## src/rtl/vn_bus_pkg.sv

```systemverilog
`default_nettype none
// ============================================================================
//  Module      : vn_bus_pkg
//  Description : Shared types and constants for the memory arbiter slice:
//                FSM state encoding, requester identifiers, default widths.
//  Revision    : 1.0 - initial release
// ============================================================================
package vn_bus_pkg;

    // Default bus widths
    localparam int DEF_AW = 6;
    localparam int DEF_DW = 8;

    // Requester identifiers, also the encoding of the owner output
    localparam logic OWN_CPU = 1'b0;
    localparam logic OWN_DMA = 1'b1;

    // Arbiter FSM states
    typedef enum logic [1:0] {
        ST_IDLE   = 2'd0,
        ST_ACCESS = 2'd1,
        ST_RESP   = 2'd2
    } state_t;

endpackage : vn_bus_pkg
`default_nettype wire

```

## src/rtl/mem_arbiter_if.sv

```systemverilog
`default_nettype none
// ============================================================================
//  Module      : mem_arbiter_if
//  Description : Bundle of the two requester ports (CPU, DMA), the shared
//                memory port and the arbiter status signals.
//                slave  = arbiter view, master = environment view
//                (requesters and memory).
//  Revision    : 1.0 - initial release
// ============================================================================
interface mem_arbiter_if #(
    parameter int AW = vn_bus_pkg::DEF_AW,
    parameter int DW = vn_bus_pkg::DEF_DW
) ();

    // CPU requester
    logic          cpu_req;
    logic          cpu_we;
    logic [AW-1:0] cpu_addr;
    logic [DW-1:0] cpu_wdata;
    logic          cpu_ack;
    logic [DW-1:0] cpu_rdata;

    // DMA / loader requester
    logic          dma_req;
    logic          dma_we;
    logic [AW-1:0] dma_addr;
    logic [DW-1:0] dma_wdata;
    logic          dma_ack;
    logic [DW-1:0] dma_rdata;

    // Shared memory
    logic          mem_rd;
    logic          mem_wr;
    logic [AW-1:0] mem_addr;
    logic [DW-1:0] mem_wdata;
    logic [DW-1:0] mem_rdata;

    // Status
    logic          busy;
    logic          owner;

    modport slave (
        input  cpu_req, cpu_we, cpu_addr, cpu_wdata,
        output cpu_ack, cpu_rdata,
        input  dma_req, dma_we, dma_addr, dma_wdata,
        output dma_ack, dma_rdata,
        output mem_rd, mem_wr, mem_addr, mem_wdata,
        input  mem_rdata,
        output busy, owner
    );

    modport master (
        output cpu_req, cpu_we, cpu_addr, cpu_wdata,
        input  cpu_ack, cpu_rdata,
        output dma_req, dma_we, dma_addr, dma_wdata,
        input  dma_ack, dma_rdata,
        input  mem_rd, mem_wr, mem_addr, mem_wdata,
        output mem_rdata,
        input  busy, owner
    );

endinterface : mem_arbiter_if
`default_nettype wire

```

## src/rtl/arb_rr2.sv

```systemverilog
`default_nettype none
// ============================================================================
//  Module      : arb_rr2
//  Description : Combinational two-way round-robin picker. One requester can
//                be excluded (the owner still holding req during its ack
//                cycle). On a tie the requester that did not win last time
//                is chosen.
//  Revision    : 1.0 - initial release
// ============================================================================
module arb_rr2
    import vn_bus_pkg::*;
(
    input  logic [1:0] req,
    input  logic       last_owner,
    input  logic       exclude_valid,
    input  logic       exclude_id,
    output logic       gnt_valid,
    output logic       gnt_id
);

    logic [1:0] excl_mask;
    logic [1:0] eligible;

    // Requests that may win this cycle
    always_comb begin
        excl_mask = 2'b00;
        if (exclude_valid) begin
            excl_mask[exclude_id] = 1'b1;
        end
        eligible = req & ~excl_mask;
    end

    // Pick: single eligible wins outright, a tie goes to the non-last owner
    always_comb begin
        gnt_valid = |eligible;
        gnt_id    = OWN_CPU;
        unique case (eligible)
            2'b01:   gnt_id = OWN_CPU;
            2'b10:   gnt_id = OWN_DMA;
            2'b11:   gnt_id = ~last_owner;
            default: gnt_id = OWN_CPU;
        endcase
    end

endmodule : arb_rr2
`default_nettype wire

```

## src/rtl/mem_arbiter.sv

```systemverilog
`default_nettype none
// ============================================================================
//  Module      : mem_arbiter
//  Description : Round-robin arbiter between the CPU and a DMA/loader port
//                for a single shared memory with a fixed access latency.
//                IDLE -> ACCESS (MEM_LAT cycles) -> RESP (one-cycle ack).
//                From RESP the other requester may be granted directly,
//                so alternating owners run without an IDLE bubble.
//  Revision    : 1.0 - initial release
// ============================================================================
module mem_arbiter
    import vn_bus_pkg::*;
#(
    parameter int AW      = DEF_AW,
    parameter int DW      = DEF_DW,
    parameter int MEM_LAT = 2
) (
    input  logic         clk,
    input  logic         reset,      // asynchronous, active low
    mem_arbiter_if.slave bus
);

    localparam int            CW       = $clog2(MEM_LAT + 1);
    localparam logic [CW-1:0] LAT_INIT = CW'(MEM_LAT - 1);

    state_t        state;
    logic [CW-1:0] lat_cnt;
    logic          last_owner;

    // Registered outputs
    logic          owner;
    logic          busy;
    logic          mem_rd;
    logic          mem_wr;
    logic [AW-1:0] mem_addr;
    logic [DW-1:0] mem_wdata;
    logic          cpu_ack;
    logic          dma_ack;
    logic [DW-1:0] cpu_rdata;
    logic [DW-1:0] dma_rdata;

    // Arbitration
    logic [1:0]    req_vec;
    logic          excl_valid;
    logic          gnt_valid;
    logic          gnt_id;
    logic          grant_now;

    // Winner's transaction
    logic          sel_we;
    logic [AW-1:0] sel_addr;
    logic [DW-1:0] sel_wdata;

    assign req_vec    = {bus.dma_req, bus.cpu_req};
    // In RESP the owner still holds req for the transaction just finishing
    assign excl_valid = (state == ST_RESP);
    assign grant_now  = gnt_valid && ((state == ST_IDLE) || (state == ST_RESP));

    arb_rr2 u_arb (
        .req           (req_vec),
        .last_owner    (last_owner),
        .exclude_valid (excl_valid),
        .exclude_id    (owner),
        .gnt_valid     (gnt_valid),
        .gnt_id        (gnt_id)
    );

    // Route the winning requester's command to the memory registers
    always_comb begin
        sel_we    = bus.cpu_we;
        sel_addr  = bus.cpu_addr;
        sel_wdata = bus.cpu_wdata;
        if (gnt_id == OWN_DMA) begin
            sel_we    = bus.dma_we;
            sel_addr  = bus.dma_addr;
            sel_wdata = bus.dma_wdata;
        end
    end

    // Arbiter FSM with all outputs registered
    always_ff @(posedge clk or negedge reset) begin
        if (!reset) begin
            state      <= ST_IDLE;
            lat_cnt    <= '0;
            last_owner <= OWN_DMA;
            owner      <= OWN_CPU;
            busy       <= 1'b0;
            mem_rd     <= 1'b0;
            mem_wr     <= 1'b0;
            mem_addr   <= '0;
            mem_wdata  <= '0;
            cpu_ack    <= 1'b0;
            dma_ack    <= 1'b0;
            cpu_rdata  <= '0;
            dma_rdata  <= '0;
        end else begin
            cpu_ack <= 1'b0;
            dma_ack <= 1'b0;
            case (state)
                ST_IDLE, ST_RESP: begin
                    if (grant_now) begin
                        mem_addr   <= sel_addr;
                        mem_wdata  <= sel_wdata;
                        mem_wr     <= sel_we;
                        mem_rd     <= ~sel_we;
                        owner      <= gnt_id;
                        last_owner <= gnt_id;
                        lat_cnt    <= LAT_INIT;
                        busy       <= 1'b1;
                        state      <= ST_ACCESS;
                    end else begin
                        busy  <= 1'b0;
                        state <= ST_IDLE;
                    end
                end
                ST_ACCESS: begin
                    if (lat_cnt == '0) begin
                        // Memory data is valid in the last access cycle
                        if (mem_rd) begin
                            if (owner == OWN_DMA) begin
                                dma_rdata <= bus.mem_rdata;
                            end else begin
                                cpu_rdata <= bus.mem_rdata;
                            end
                        end
                        mem_rd  <= 1'b0;
                        mem_wr  <= 1'b0;
                        cpu_ack <= (owner == OWN_CPU);
                        dma_ack <= (owner == OWN_DMA);
                        state   <= ST_RESP;
                    end else begin
                        lat_cnt <= lat_cnt - 1'b1;
                    end
                end
                default: begin
                    busy   <= 1'b0;
                    mem_rd <= 1'b0;
                    mem_wr <= 1'b0;
                    state  <= ST_IDLE;
                end
            endcase
        end
    end

    assign bus.owner     = owner;
    assign bus.busy      = busy;
    assign bus.mem_rd    = mem_rd;
    assign bus.mem_wr    = mem_wr;
    assign bus.mem_addr  = mem_addr;
    assign bus.mem_wdata = mem_wdata;
    assign bus.cpu_ack   = cpu_ack;
    assign bus.dma_ack   = dma_ack;
    assign bus.cpu_rdata = cpu_rdata;
    assign bus.dma_rdata = dma_rdata;

endmodule : mem_arbiter
`default_nettype wire
```

## src/flat_wrapper.sv

```systemverilog
// flat-port wrapper written by rule: the top's interface ports become plain ports
module mem_arbiter_flat import vn_bus_pkg::*;
#(
    parameter int AW      = DEF_AW,
    parameter int DW      = DEF_DW,
    parameter int MEM_LAT = 2
)
  (clk, reset, bus_cpu_req, bus_cpu_we, bus_cpu_addr, bus_cpu_wdata, bus_cpu_ack, bus_cpu_rdata, bus_dma_req, bus_dma_we, bus_dma_addr, bus_dma_wdata, bus_dma_ack, bus_dma_rdata, bus_mem_rd, bus_mem_wr, bus_mem_addr, bus_mem_wdata, bus_mem_rdata, bus_busy, bus_owner);
  mem_arbiter_if #(.AW(AW), .DW(DW)) bus_i ();
  input  logic clk;
  input  logic reset;
  input wire logic [$bits(bus_i.cpu_req)-1:0] bus_cpu_req;
  input wire logic [$bits(bus_i.cpu_we)-1:0] bus_cpu_we;
  input wire logic [$bits(bus_i.cpu_addr)-1:0] bus_cpu_addr;
  input wire logic [$bits(bus_i.cpu_wdata)-1:0] bus_cpu_wdata;
  output wire logic [$bits(bus_i.cpu_ack)-1:0] bus_cpu_ack;
  output wire logic [$bits(bus_i.cpu_rdata)-1:0] bus_cpu_rdata;
  input wire logic [$bits(bus_i.dma_req)-1:0] bus_dma_req;
  input wire logic [$bits(bus_i.dma_we)-1:0] bus_dma_we;
  input wire logic [$bits(bus_i.dma_addr)-1:0] bus_dma_addr;
  input wire logic [$bits(bus_i.dma_wdata)-1:0] bus_dma_wdata;
  output wire logic [$bits(bus_i.dma_ack)-1:0] bus_dma_ack;
  output wire logic [$bits(bus_i.dma_rdata)-1:0] bus_dma_rdata;
  output wire logic [$bits(bus_i.mem_rd)-1:0] bus_mem_rd;
  output wire logic [$bits(bus_i.mem_wr)-1:0] bus_mem_wr;
  output wire logic [$bits(bus_i.mem_addr)-1:0] bus_mem_addr;
  output wire logic [$bits(bus_i.mem_wdata)-1:0] bus_mem_wdata;
  input wire logic [$bits(bus_i.mem_rdata)-1:0] bus_mem_rdata;
  output wire logic [$bits(bus_i.busy)-1:0] bus_busy;
  output wire logic [$bits(bus_i.owner)-1:0] bus_owner;
  assign bus_i.cpu_req = bus_cpu_req;
  assign bus_i.cpu_we = bus_cpu_we;
  assign bus_i.cpu_addr = bus_cpu_addr;
  assign bus_i.cpu_wdata = bus_cpu_wdata;
  assign bus_cpu_ack = bus_i.cpu_ack;
  assign bus_cpu_rdata = bus_i.cpu_rdata;
  assign bus_i.dma_req = bus_dma_req;
  assign bus_i.dma_we = bus_dma_we;
  assign bus_i.dma_addr = bus_dma_addr;
  assign bus_i.dma_wdata = bus_dma_wdata;
  assign bus_dma_ack = bus_i.dma_ack;
  assign bus_dma_rdata = bus_i.dma_rdata;
  assign bus_mem_rd = bus_i.mem_rd;
  assign bus_mem_wr = bus_i.mem_wr;
  assign bus_mem_addr = bus_i.mem_addr;
  assign bus_mem_wdata = bus_i.mem_wdata;
  assign bus_i.mem_rdata = bus_mem_rdata;
  assign bus_busy = bus_i.busy;
  assign bus_owner = bus_i.owner;
  mem_arbiter #(.AW(AW), .DW(DW), .MEM_LAT(MEM_LAT)) u_core (.clk(clk), .reset(reset), .bus(bus_i));
endmodule
```

## config.mk

```make
export PLATFORM = asap7
export DESIGN_NAME = mem_arbiter_flat
export DESIGN_NICKNAME = d
export VERILOG_FILES = /design/src/rtl/vn_bus_pkg.sv /design/src/rtl/mem_arbiter_if.sv /design/src/rtl/arb_rr2.sv /design/src/rtl/mem_arbiter.sv /design/src/flat_wrapper.sv
export SDC_FILE = /design/constraint.sdc
export NUM_CORES = 1
export LEC_CHECK = 0
export BUFFER_PORTS_ARGS = -buffer_cell BUFx2_ASAP7_75t_R
export CAP_MARGIN = 20
export CORE_MARGIN = 2.5
export CORE_UTILIZATION = 50
export CORNER = TC
export CTS_BUF_LIST = BUFx8_ASAP7_75t_R BUFx16f_ASAP7_75t_R
export CTS_CLUSTER_DIAMETER = 8
export DETAILED_ROUTE_END_ITERATION = 7
export PLACE_DENSITY = 0.84
export REMOVE_ABC_BUFFERS = 1
export SLEW_MARGIN = 20
export SYNTH_ARGS = -nofsm -noshare
export SYNTH_HDL_FRONTEND = slang
export SYNTH_SLANG_ARGS = --single-unit
export TNS_END_PERCENT = 5
```

## constraint.sdc

```tcl
# times in ps, capacitances in fF
create_clock -name clk -period 395 [get_ports clk]
set_input_delay 39.5 -clock clk [delete_from_list [all_inputs] [get_ports clk]]
set_output_delay 39.5 -clock clk [all_outputs]
set_load 2 [all_outputs]
```

Word level (Yosys, flattened, before mapping):

Index checks and enable logic that the tools add are counted.

* bitwise gates (word level): 5
* $add $sub $neg: 1
* mux-type cells: 24
* reduce and logical (&&, ||, !) cells: 13
* equal/unequal tests: 7
* order comparisons: 2

Operators by type and width (count)
* two-way mux 1 bit: 11
* two-way mux 2 bit: 4
* two-way mux 8 bit: 1
* case mux 1 bit (2 select lines): 4
* case mux 2 bit (2 select lines): 2
* AND reduction 4 bit: 2
* == test 2 bit (second input constant): 3
* two-way mux 6 bit: 1
* zero test 2 bit: 2
* != test 2 x 1 -> 1 bit (second input constant): 2
* AND reduction 2 bit: 2
* OR reduction 2 bit: 2
* NOT 1 bit: 3
* AND reduction 3 bit: 1
* bitwise AND 2 bit: 1
* == test 2 x 1 -> 1 bit (second input constant): 1
* logical AND 1 bit: 2
* < comparator 1 x 2 -> 1 bit (second input constant): 1
* != test 2 bit (second input constant): 1
* NOT 2 bit: 1
* nonzero test 2 bit: 1
* subtractor 2 x 1 -> 2 bit (second input constant): 1
* demux 1 bit (select 1 bit): 1
* greater-or-equal comparator 1 bit (second input constant): 1
* logical OR 1 bit: 1

* register bits: 41
* bits of input ports: 42
* word-level logic and storage cells: 65
* output and inout port bits: 36

Depth between registers and ports, before layout:

Gate-level depths: netlist of the first run.

* word-level depth: 13
* gate-level depth with buffers: 7
* gate-level depth less buffers: 4

Modules after synthesis:

Synthesis of the first run repeated with hierarchy kept, for this count alone.

* cell total of the unflattened synthesis: 216
* area, all modules: 30.064 µm²

Modules (own cells, without submodules)
* mem_arbiter: area an instance 29.481 µm², sequential area each 15.542 µm², times used 1, cells each 209
* arb_rr2: area an instance 0.583 µm², sequential area each 0.000 µm², times used 1, cells each 7

Worst setup path before layout of the first run:

Ideal clock, no wire load.

* path kind: reg-to-reg
* from: register u_core.owner, in the netlist u_core.bus.owner
* to: register u_core.cpu_rdata[4], in the netlist u_core.bus.cpu_rdata[4]
* cell stages (with the launch flop): 7
* clock period less this slack: 247.2 ps
* setup slack: 147.8 ps
* data required time: 376.2 ps
* setup time: 18.8 ps
* arrival: 228.4 ps
* path buffers: 2
* cell sequence: DFFASRHQNx1 -> INVx2 -> OR5x1 -> BUFx3 -> BUFx4f -> NAND2x1 -> OA21x2

* cells in the longest elaborated chain, start to end: 2

RTL lines
* start: declaration: RTL line mem_arbiter.sv:31 `logic owner;`
* start signal: assignment: RTL line mem_arbiter.sv:106 `owner <= gnt_id;`
* NOT 1 bit
* AND reduction 4 bit (no source line)
* end signal: assignment: RTL line mem_arbiter.sv:123 `cpu_rdata <= bus.mem_rdata;`
* end: declaration: RTL line mem_arbiter.sv:39 `logic [DW-1:0] cpu_rdata;`

Every way passes these cells.
A chain may end at the register's enable or synchronous reset.

Worst setup path in the final report of the first run:

* from: register u_core.state[1]
* to: register u_core.mem_wdata[1], in the netlist u_core.bus.mem_wdata[1]

* cells in the longest elaborated chain, start to end: 7
* elaborated cells between the ends (all ways): 14
* those cells by class: 3 x eq/ne; 3 x mux; 2 x bitwise; 6 x reduce/logical

RTL lines
* start: declaration: RTL line mem_arbiter.sv:26 `state_t state;`
* start signal: assignment: RTL line mem_arbiter.sv:83 `state <= ST_IDLE;`
* start signal: assignment: RTL line mem_arbiter.sv:110 `state <= ST_ACCESS;`
* start signal: assignment: RTL line mem_arbiter.sv:113 `state <= ST_IDLE;`
* == test 2 bit: RTL line mem_arbiter.sv:56, mem_arbiter.sv:57, mem_arbiter.sv:99
* two-way mux 2 bit: RTL line arb_rr2.sv:27 `if (exclude_valid) begin`
* NOT 2 bit: RTL line arb_rr2.sv:30 `eligible = req & ~excl_mask;`
* bitwise AND 2 bit: RTL line arb_rr2.sv:30
* == test 2 bit / OR reduction 2 bit (equally long branches): RTL line arb_rr2.sv:37, arb_rr2.sv:35
* case mux 1 bit (2 select lines) / logical AND 1 bit (equally long branches): RTL line arb_rr2.sv:37, mem_arbiter.sv:57
* two-way mux 8 bit / AND reduction 2 bit (equally long branches)
* end signal: assignment: RTL line mem_arbiter.sv:103 `mem_wdata <= sel_wdata;`
* end: declaration: RTL line mem_arbiter.sv:36 `logic [DW-1:0] mem_wdata;`

Parallel ways exist; a longest one is shown, timed or not.

==> results of run 1 <==
[metrics by stage]
| stage | instances | hold WS (ps) | worst slack (ps) |
|---|---|---|---|
| after detailed placement | 384 | 67.1 | 86.2 |
| after global routing | 392 | 13.1 | 70.0 |
| after CTS | 392 | 14.7 | 83.5 |
| after global placement | 384 | 66.5 | 90.6 |
| after floorplan | 249 | 12.8 | 110 |
| final | 392 | 14.4 | 78.9 |
[sequential cells by signal, summed over array words and instances (netlist names), 2 cells and up]
signal and flops:
u_core.bus.cpu_rdata 8, u_core.bus.dma_rdata 8, u_core.bus.mem_addr 6, u_core.bus.mem_wdata 8
u_core.lat_cnt 2, u_core.state 2
[area by class of cell]
type	instances	share of cell area
clock buffers	6	0.0250
clock inverters	2	0.00381
inverters	43	0.0458
multi-input cells	124	0.340
flip-flops and latches	41	0.369
well taps	58	0.0402
tie cells	41	0.0426
repair buffers	77	0.133
[report_power, final]
| part | internal (mW) | total, mW | switching, mW |
|---|---|---|---|
| Combinational | 0.189 | 0.368 | 0.179 |
| Clock | 0.0538 | 0.0972 | 0.0434 |
| Sequential | 0.213 | 0.256 | 0.0434 |
[path summary, 6_finish.rpt]
kind,to,cells past startpoint
worst max-delay path,u_core.bus.mem_wdata[1],4
worst min-delay path,u_core.bus.cpu_rdata[6],2
worst max register to register,u_core.bus.mem_wdata[1],4
worst min register to register,u_core.bus.mem_rd,1
max in group asynchronous,u_core.last_owner,1
min in group asynchronous,u_core.bus.cpu_rdata[0],1
[routing by layer]
layer  part of all wire  vias to the layer above
M7                    0                        -
M6                    0                        2
M5                 0.16                        2
M4                0.088                       89
M3                 0.45                      207
M2                 0.30                     1299
M1                    -                      941
[synth_stat cells (all sizes together)]
cell type,instances
AO33,1
DFFASRHQN,41
BUF,17
AO221,2
TIEHI,1
OA21,18
OAI22,1
OR2,1
OR5,2
OA31,16
INV,43
AO211,1
OR3,5
NAND3,1
AO21,16
AND2,6
AND4,14
AND3,15
AO31,1
NAND2,19
AO32,5
[cell families (layout without fill, tap and decap cells)]
kind of cell | count (synthesis) | in the layout | synth area share
compound gates | 61 | 61 | 0.249
buf+inv | 60 | 128 | 0.111
flops | 41 | 41 | 0.462
other cells | 1 | 41 | 0.00130
simple gates | 63 | 63 | 0.176
[worst max-delay path: stages, from the launching register on]
cell and delay, ps:
DFFASRHQNx1 93, OR2x2 36, AO21x2 51, NAND2x2 63
OA31x2 49
==> impl_metrics.yaml, run 1 <==
cells_and_area:
  final_common_cell: "BUFx2"
  n_fill_cell: 349
  fin_nets: 375
  multi_input_area_um2: 14.3
  layout_common_cells: "BUFx2 (77), INVx1 (41), DFFASRHQNx1 (41), TIEHIx1 (41)"
  synthToLayoutAreaGrowth_pct: 25.1
  postLayoutCoreUtil: 0.659
  drive_gt1_frac: 0.398
  n_antenna_cell: 0
  seq_area_um2: 15.5
  fin_area_um2: 42.1
placed_design:
  gp_congestion: 0.537
  portBuffers: 77
  dp_hpwl_um: 623
  placed_area_um2: 40.9
global_routing:
  grt_use_total: 0.0545
  grt_max_degree: 42
  use_m2: 0.0992
  grt_pass1_wl_um: 1220
  grt_overflow: 0
  top_usage_layer: "M2"
  grt_pass1_vias: 2367
  use_m3: 0.0973
  grtUsagem4: 0.0177
timing:
  final.setup_skew_ps: 2.16
  setup_viol: 0
  period_needed_ps: 316
  fin_crit_sh: 0.800
  fmax_mhz: 3160
  relSlewSlack: 0.431
  setup_tns_ps: 0
  hold_viol: 0
  drv_slew: 0
  rsz0062_at_grt: "no"
  worst_slew_pin_slew_ps: 182
detailed_routing:
  viasPerCell: 6.48
  drt_iter0_markers: 87
  m4_length_um: 70
  routed-wl-m3_um: 356
  drtAntennaViolNets: 0
  drt_wl_total_um: 798
  avgRoutedWirePerCell_um: 2.04
  vias: 2540
  drc: 0
  drt_first_pass_iters: 4
  wl_m2_um: 242
synthesis:
  yosysUniqueCellTypes: 29
  synth_top_area_frac: 0.462
  synthCells: 226
  ys_seq_area_frac: 0.462
  syn_area_um2: 33.6
  ys_warn_count: 1
  synth_top_area_cell: "DFFASRHQNx1"
  synth_area_leaders: "DFFASRHQNx1 (46%), OA31x2 (10%), OA21x2 (5.5%), INVx1 (5.3%), NAND2x1 (4.7%)"
  ys_seq_elements: 41
  avgSynthCellArea_um2: 0.149
critical_path:
  worst-setup-path-type: "reg2reg"
  cp-start-kind: "flip-flop"
  worstSetupEndpointType: "flip-flop"
  r2r-start: "u_core.state[1]"
  critPathMaxFanout: 21
  crit_required_ps: 425
  rrSetupSlack_ps: 79
  crit_path_start: "u_core.state[1]"
  crit_arrival_ps: 346
worst_hold_path:
  hp-start: "bus_mem_rdata[6]"
  worstHoldPathType: "in2reg"
job:
  drv_cap: 0
clock_tree:
  ctsResizeCount: 0
  numCtsBuffers: 5
  ctsRootBufferMaster: "BUFx8"
  clkSinkCount: 41
  clock_path_buffers: 2
  cts_tree: "done"
  clk_latency_ps: 48
  clkTransAtPathRegs_ps: 17
  holdBufCountCts: 0
  htree_levels: 2
  cts_setup_buffers: 0
floorplanning:
  die-area_um2: 174
  io_pins: 78
  rows: 29
  die_w_um: 13.2
  core_um2: 63.8
  fp.dieH_um: 13.2
  initial_core_util: 0.527
run_status:
  status: "finished, final reports clean"
power_and_ir_drop:
  vdd_drop_max_v: 0.00382
  p_per_area_mw_per_mm2: 17100
  finalPower_mw: 0.721
  p_leak_nw: 25.3
(Power assumes the default switching activity.)
==> run 2, diff against run 1 <==
Settings changed: CORE_UTILIZATION 50 to 48.
Clock period 395 ps to 280 ps, I/O delays scaled along.
==> impl_metrics.yaml, run 2 (synthesis gave the netlist of run 1 again) <==
run_status:
  status: "finished, final reports clean"
floorplanning:
  die-area_um2: 179
  core_um2: 67.4
  io_pins: 78
  initial_core_util: 0.499
  rows: 30
  fp.dieH_um: 13.4
  die_w_um: 13.4
cells_and_area:
  synthToLayoutAreaGrowth_pct: 28.9
  fin_nets: 388
  final_common_cell: "BUFx2"
  drive_gt1_frac: 0.421
  layout_common_cells: "BUFx2 (78), INVx1 (42), DFFASRHQNx1 (41), TIEHIx1 (41)"
  n_fill_cell: 354
  n_antenna_cell: 0
  largest_registers: "u_core.bus.cpu_rdata: 8 flops, u_core.bus.dma_rdata: 8 flops, u_core.bus.mem_wdata: 8 flops"
timing:
  fmax_mhz: 3660
  fin_crit_sh: 0.975
  timing.hold.ws_ps: 0.0808
  setup_tns_ps: 0
  worst_slew_pin_slew_ps: 86.7
  worst_slack_ps: 7.11
  drv_slew: 0
  relSlewSlack: 0.729
  period_needed_ps: 273
  rsz0062_at_grt: "no"
  setup_viol: 0
  hold_viol: 0
  final.setup_skew_ps: 2.83
critical_path:
  worstSetupEndpointType: "flip-flop"
  slowest_stage: "DFFASRHQNx1"
  crit_chain: "OR2x2, AO21x2, NAND2x2, OA31x2"
  crit_required_ps: 310
  crit_arrival_ps: 303
  cp-start-kind: "flip-flop"
  critPathMaxFanout: 17
  max_stage_delay_ps: 79
  worst-setup-path-type: "reg2reg"
clock_tree:
  clock_path_buffers: 2
  clk_latency_ps: 48
  clkSinkCount: 41
  cts_tree: "done"
  ctsRootBufferMaster: "BUFx8"
  numCtsBuffers: 5
  clkTransAtPathRegs_ps: 16
  htree_levels: 2
global_routing:
  grt_pass1_wl_um: 1240
  grt_max_degree: 28
  grt_overflow: 0
  grt_use_total: 0.0542
  grt_pass1_vias: 2460
placed_design:
  gp_congestion: 0.554
  portBuffers: 77
  dp_hpwl_um: 665
  dpl_worst_slack_ps: 10.2
detailed_routing:
  drt_wl_total_um: 810
  drt_first_pass_iters: 3
  drt_iter0_markers: 54
  drtAntennaViolNets: 0
  vias: 2554
  drc: 0
  avgRoutedWirePerCell_um: 1.99
  viasPerCell: 6.28
worst_hold_path:
  worstHoldPathType: "in2async"
job:
  drv_cap: 0
power_and_ir_drop:
  finalPower_mw: 1.04
  p_leak_nw: 27.2
  vdd_drop_max_v: 0.00525
  p_per_area_mw_per_mm2: 24000
==> run 2: metrics by stage <==
| stage | utilization | instance area [um^2] | std cells |
|---|---|---|---|
| 5_1_grt | 0.643 | 43.3 | 407 |
| 4_1_cts | 0.642 | 43.2 | 406 |
| 2_1_floorplan | - | 33.5 | 249 |
| 3_3_place_gp | 0.623 | 42.0 | 397 |
| 3_5_place_dp | 0.623 | 42.0 | 397 |
| 6_report | 0.643 | 43.3 | 407 |
==> run 2: area by class of cell <==
| cell class | count | area [um^2] | area share |
|---|---|---|---|
| clock buffer | 6 | 1.05 | 0.0242 |
| clock inverter | 2 | 0.117 | 0.00269 |
| inverter | 43 | 1.92 | 0.0444 |
| multi-input combinational | 124 | 14.3 | 0.330 |
| sequential | 41 | 15.5 | 0.359 |
| tap | 60 | 1.75 | 0.0404 |
| tie | 41 | 1.79 | 0.0414 |
| timing repair buffer | 90 | 6.85 | 0.158 |
==> run 2: path summary, 6_finish.rpt <==
kind	startpoint	end	slack [ps]	cells after the start
worst max-delay path	u_core.bus.owner	u_core.bus.mem_wdata[6]	7	4
worst min-delay path	reset	u_core.bus.mem_wdata[2]	0.08	2
worst max register to register	u_core.bus.owner	u_core.bus.mem_wdata[6]	7	4
worst min register to register	u_core.bus.mem_rd	u_core.bus.mem_rd	69	1
max in group asynchronous	reset	u_core.bus.mem_wdata[0]	192	3
min in group clk	bus_mem_rdata[6]	u_core.bus.dma_rdata[6]	4	2
==> run 2: power breakdown <==
part / total, mW / switching, mW / internal [mW]
Sequential: 0.356 / 0.0557 / 0.300
Clock: 0.133 / 0.0578 / 0.0748
Combinational: 0.551 / 0.264 / 0.287
Total: 1.04 / 0.378 / 0.662
==> run 2: routing by layer <==
layer,track usage,vias up,wire (um)
M4,0.0157,81,75
M2,0.0961,1324,230
M5,0.0475,2,115
M7,0,-,0
M3,0.108,180,388
M6,0,0,0
M1,-,967,-
==> run 2: worst max-delay path: cells and delay by family, from the launching register on <==
family	cells	cell delay [ps]
AOI/OAI and AO/OA	2	88
DFF	1	79
and+or+nand+nor	2	85
==> run 2: what timing repair did <==
action	in CTS	in global routing
hold buffers	1	0
resized for setup	0	1
hold endpoints to repair	14	0
setup endpoints to repair	0	9
setup buffers	0	1
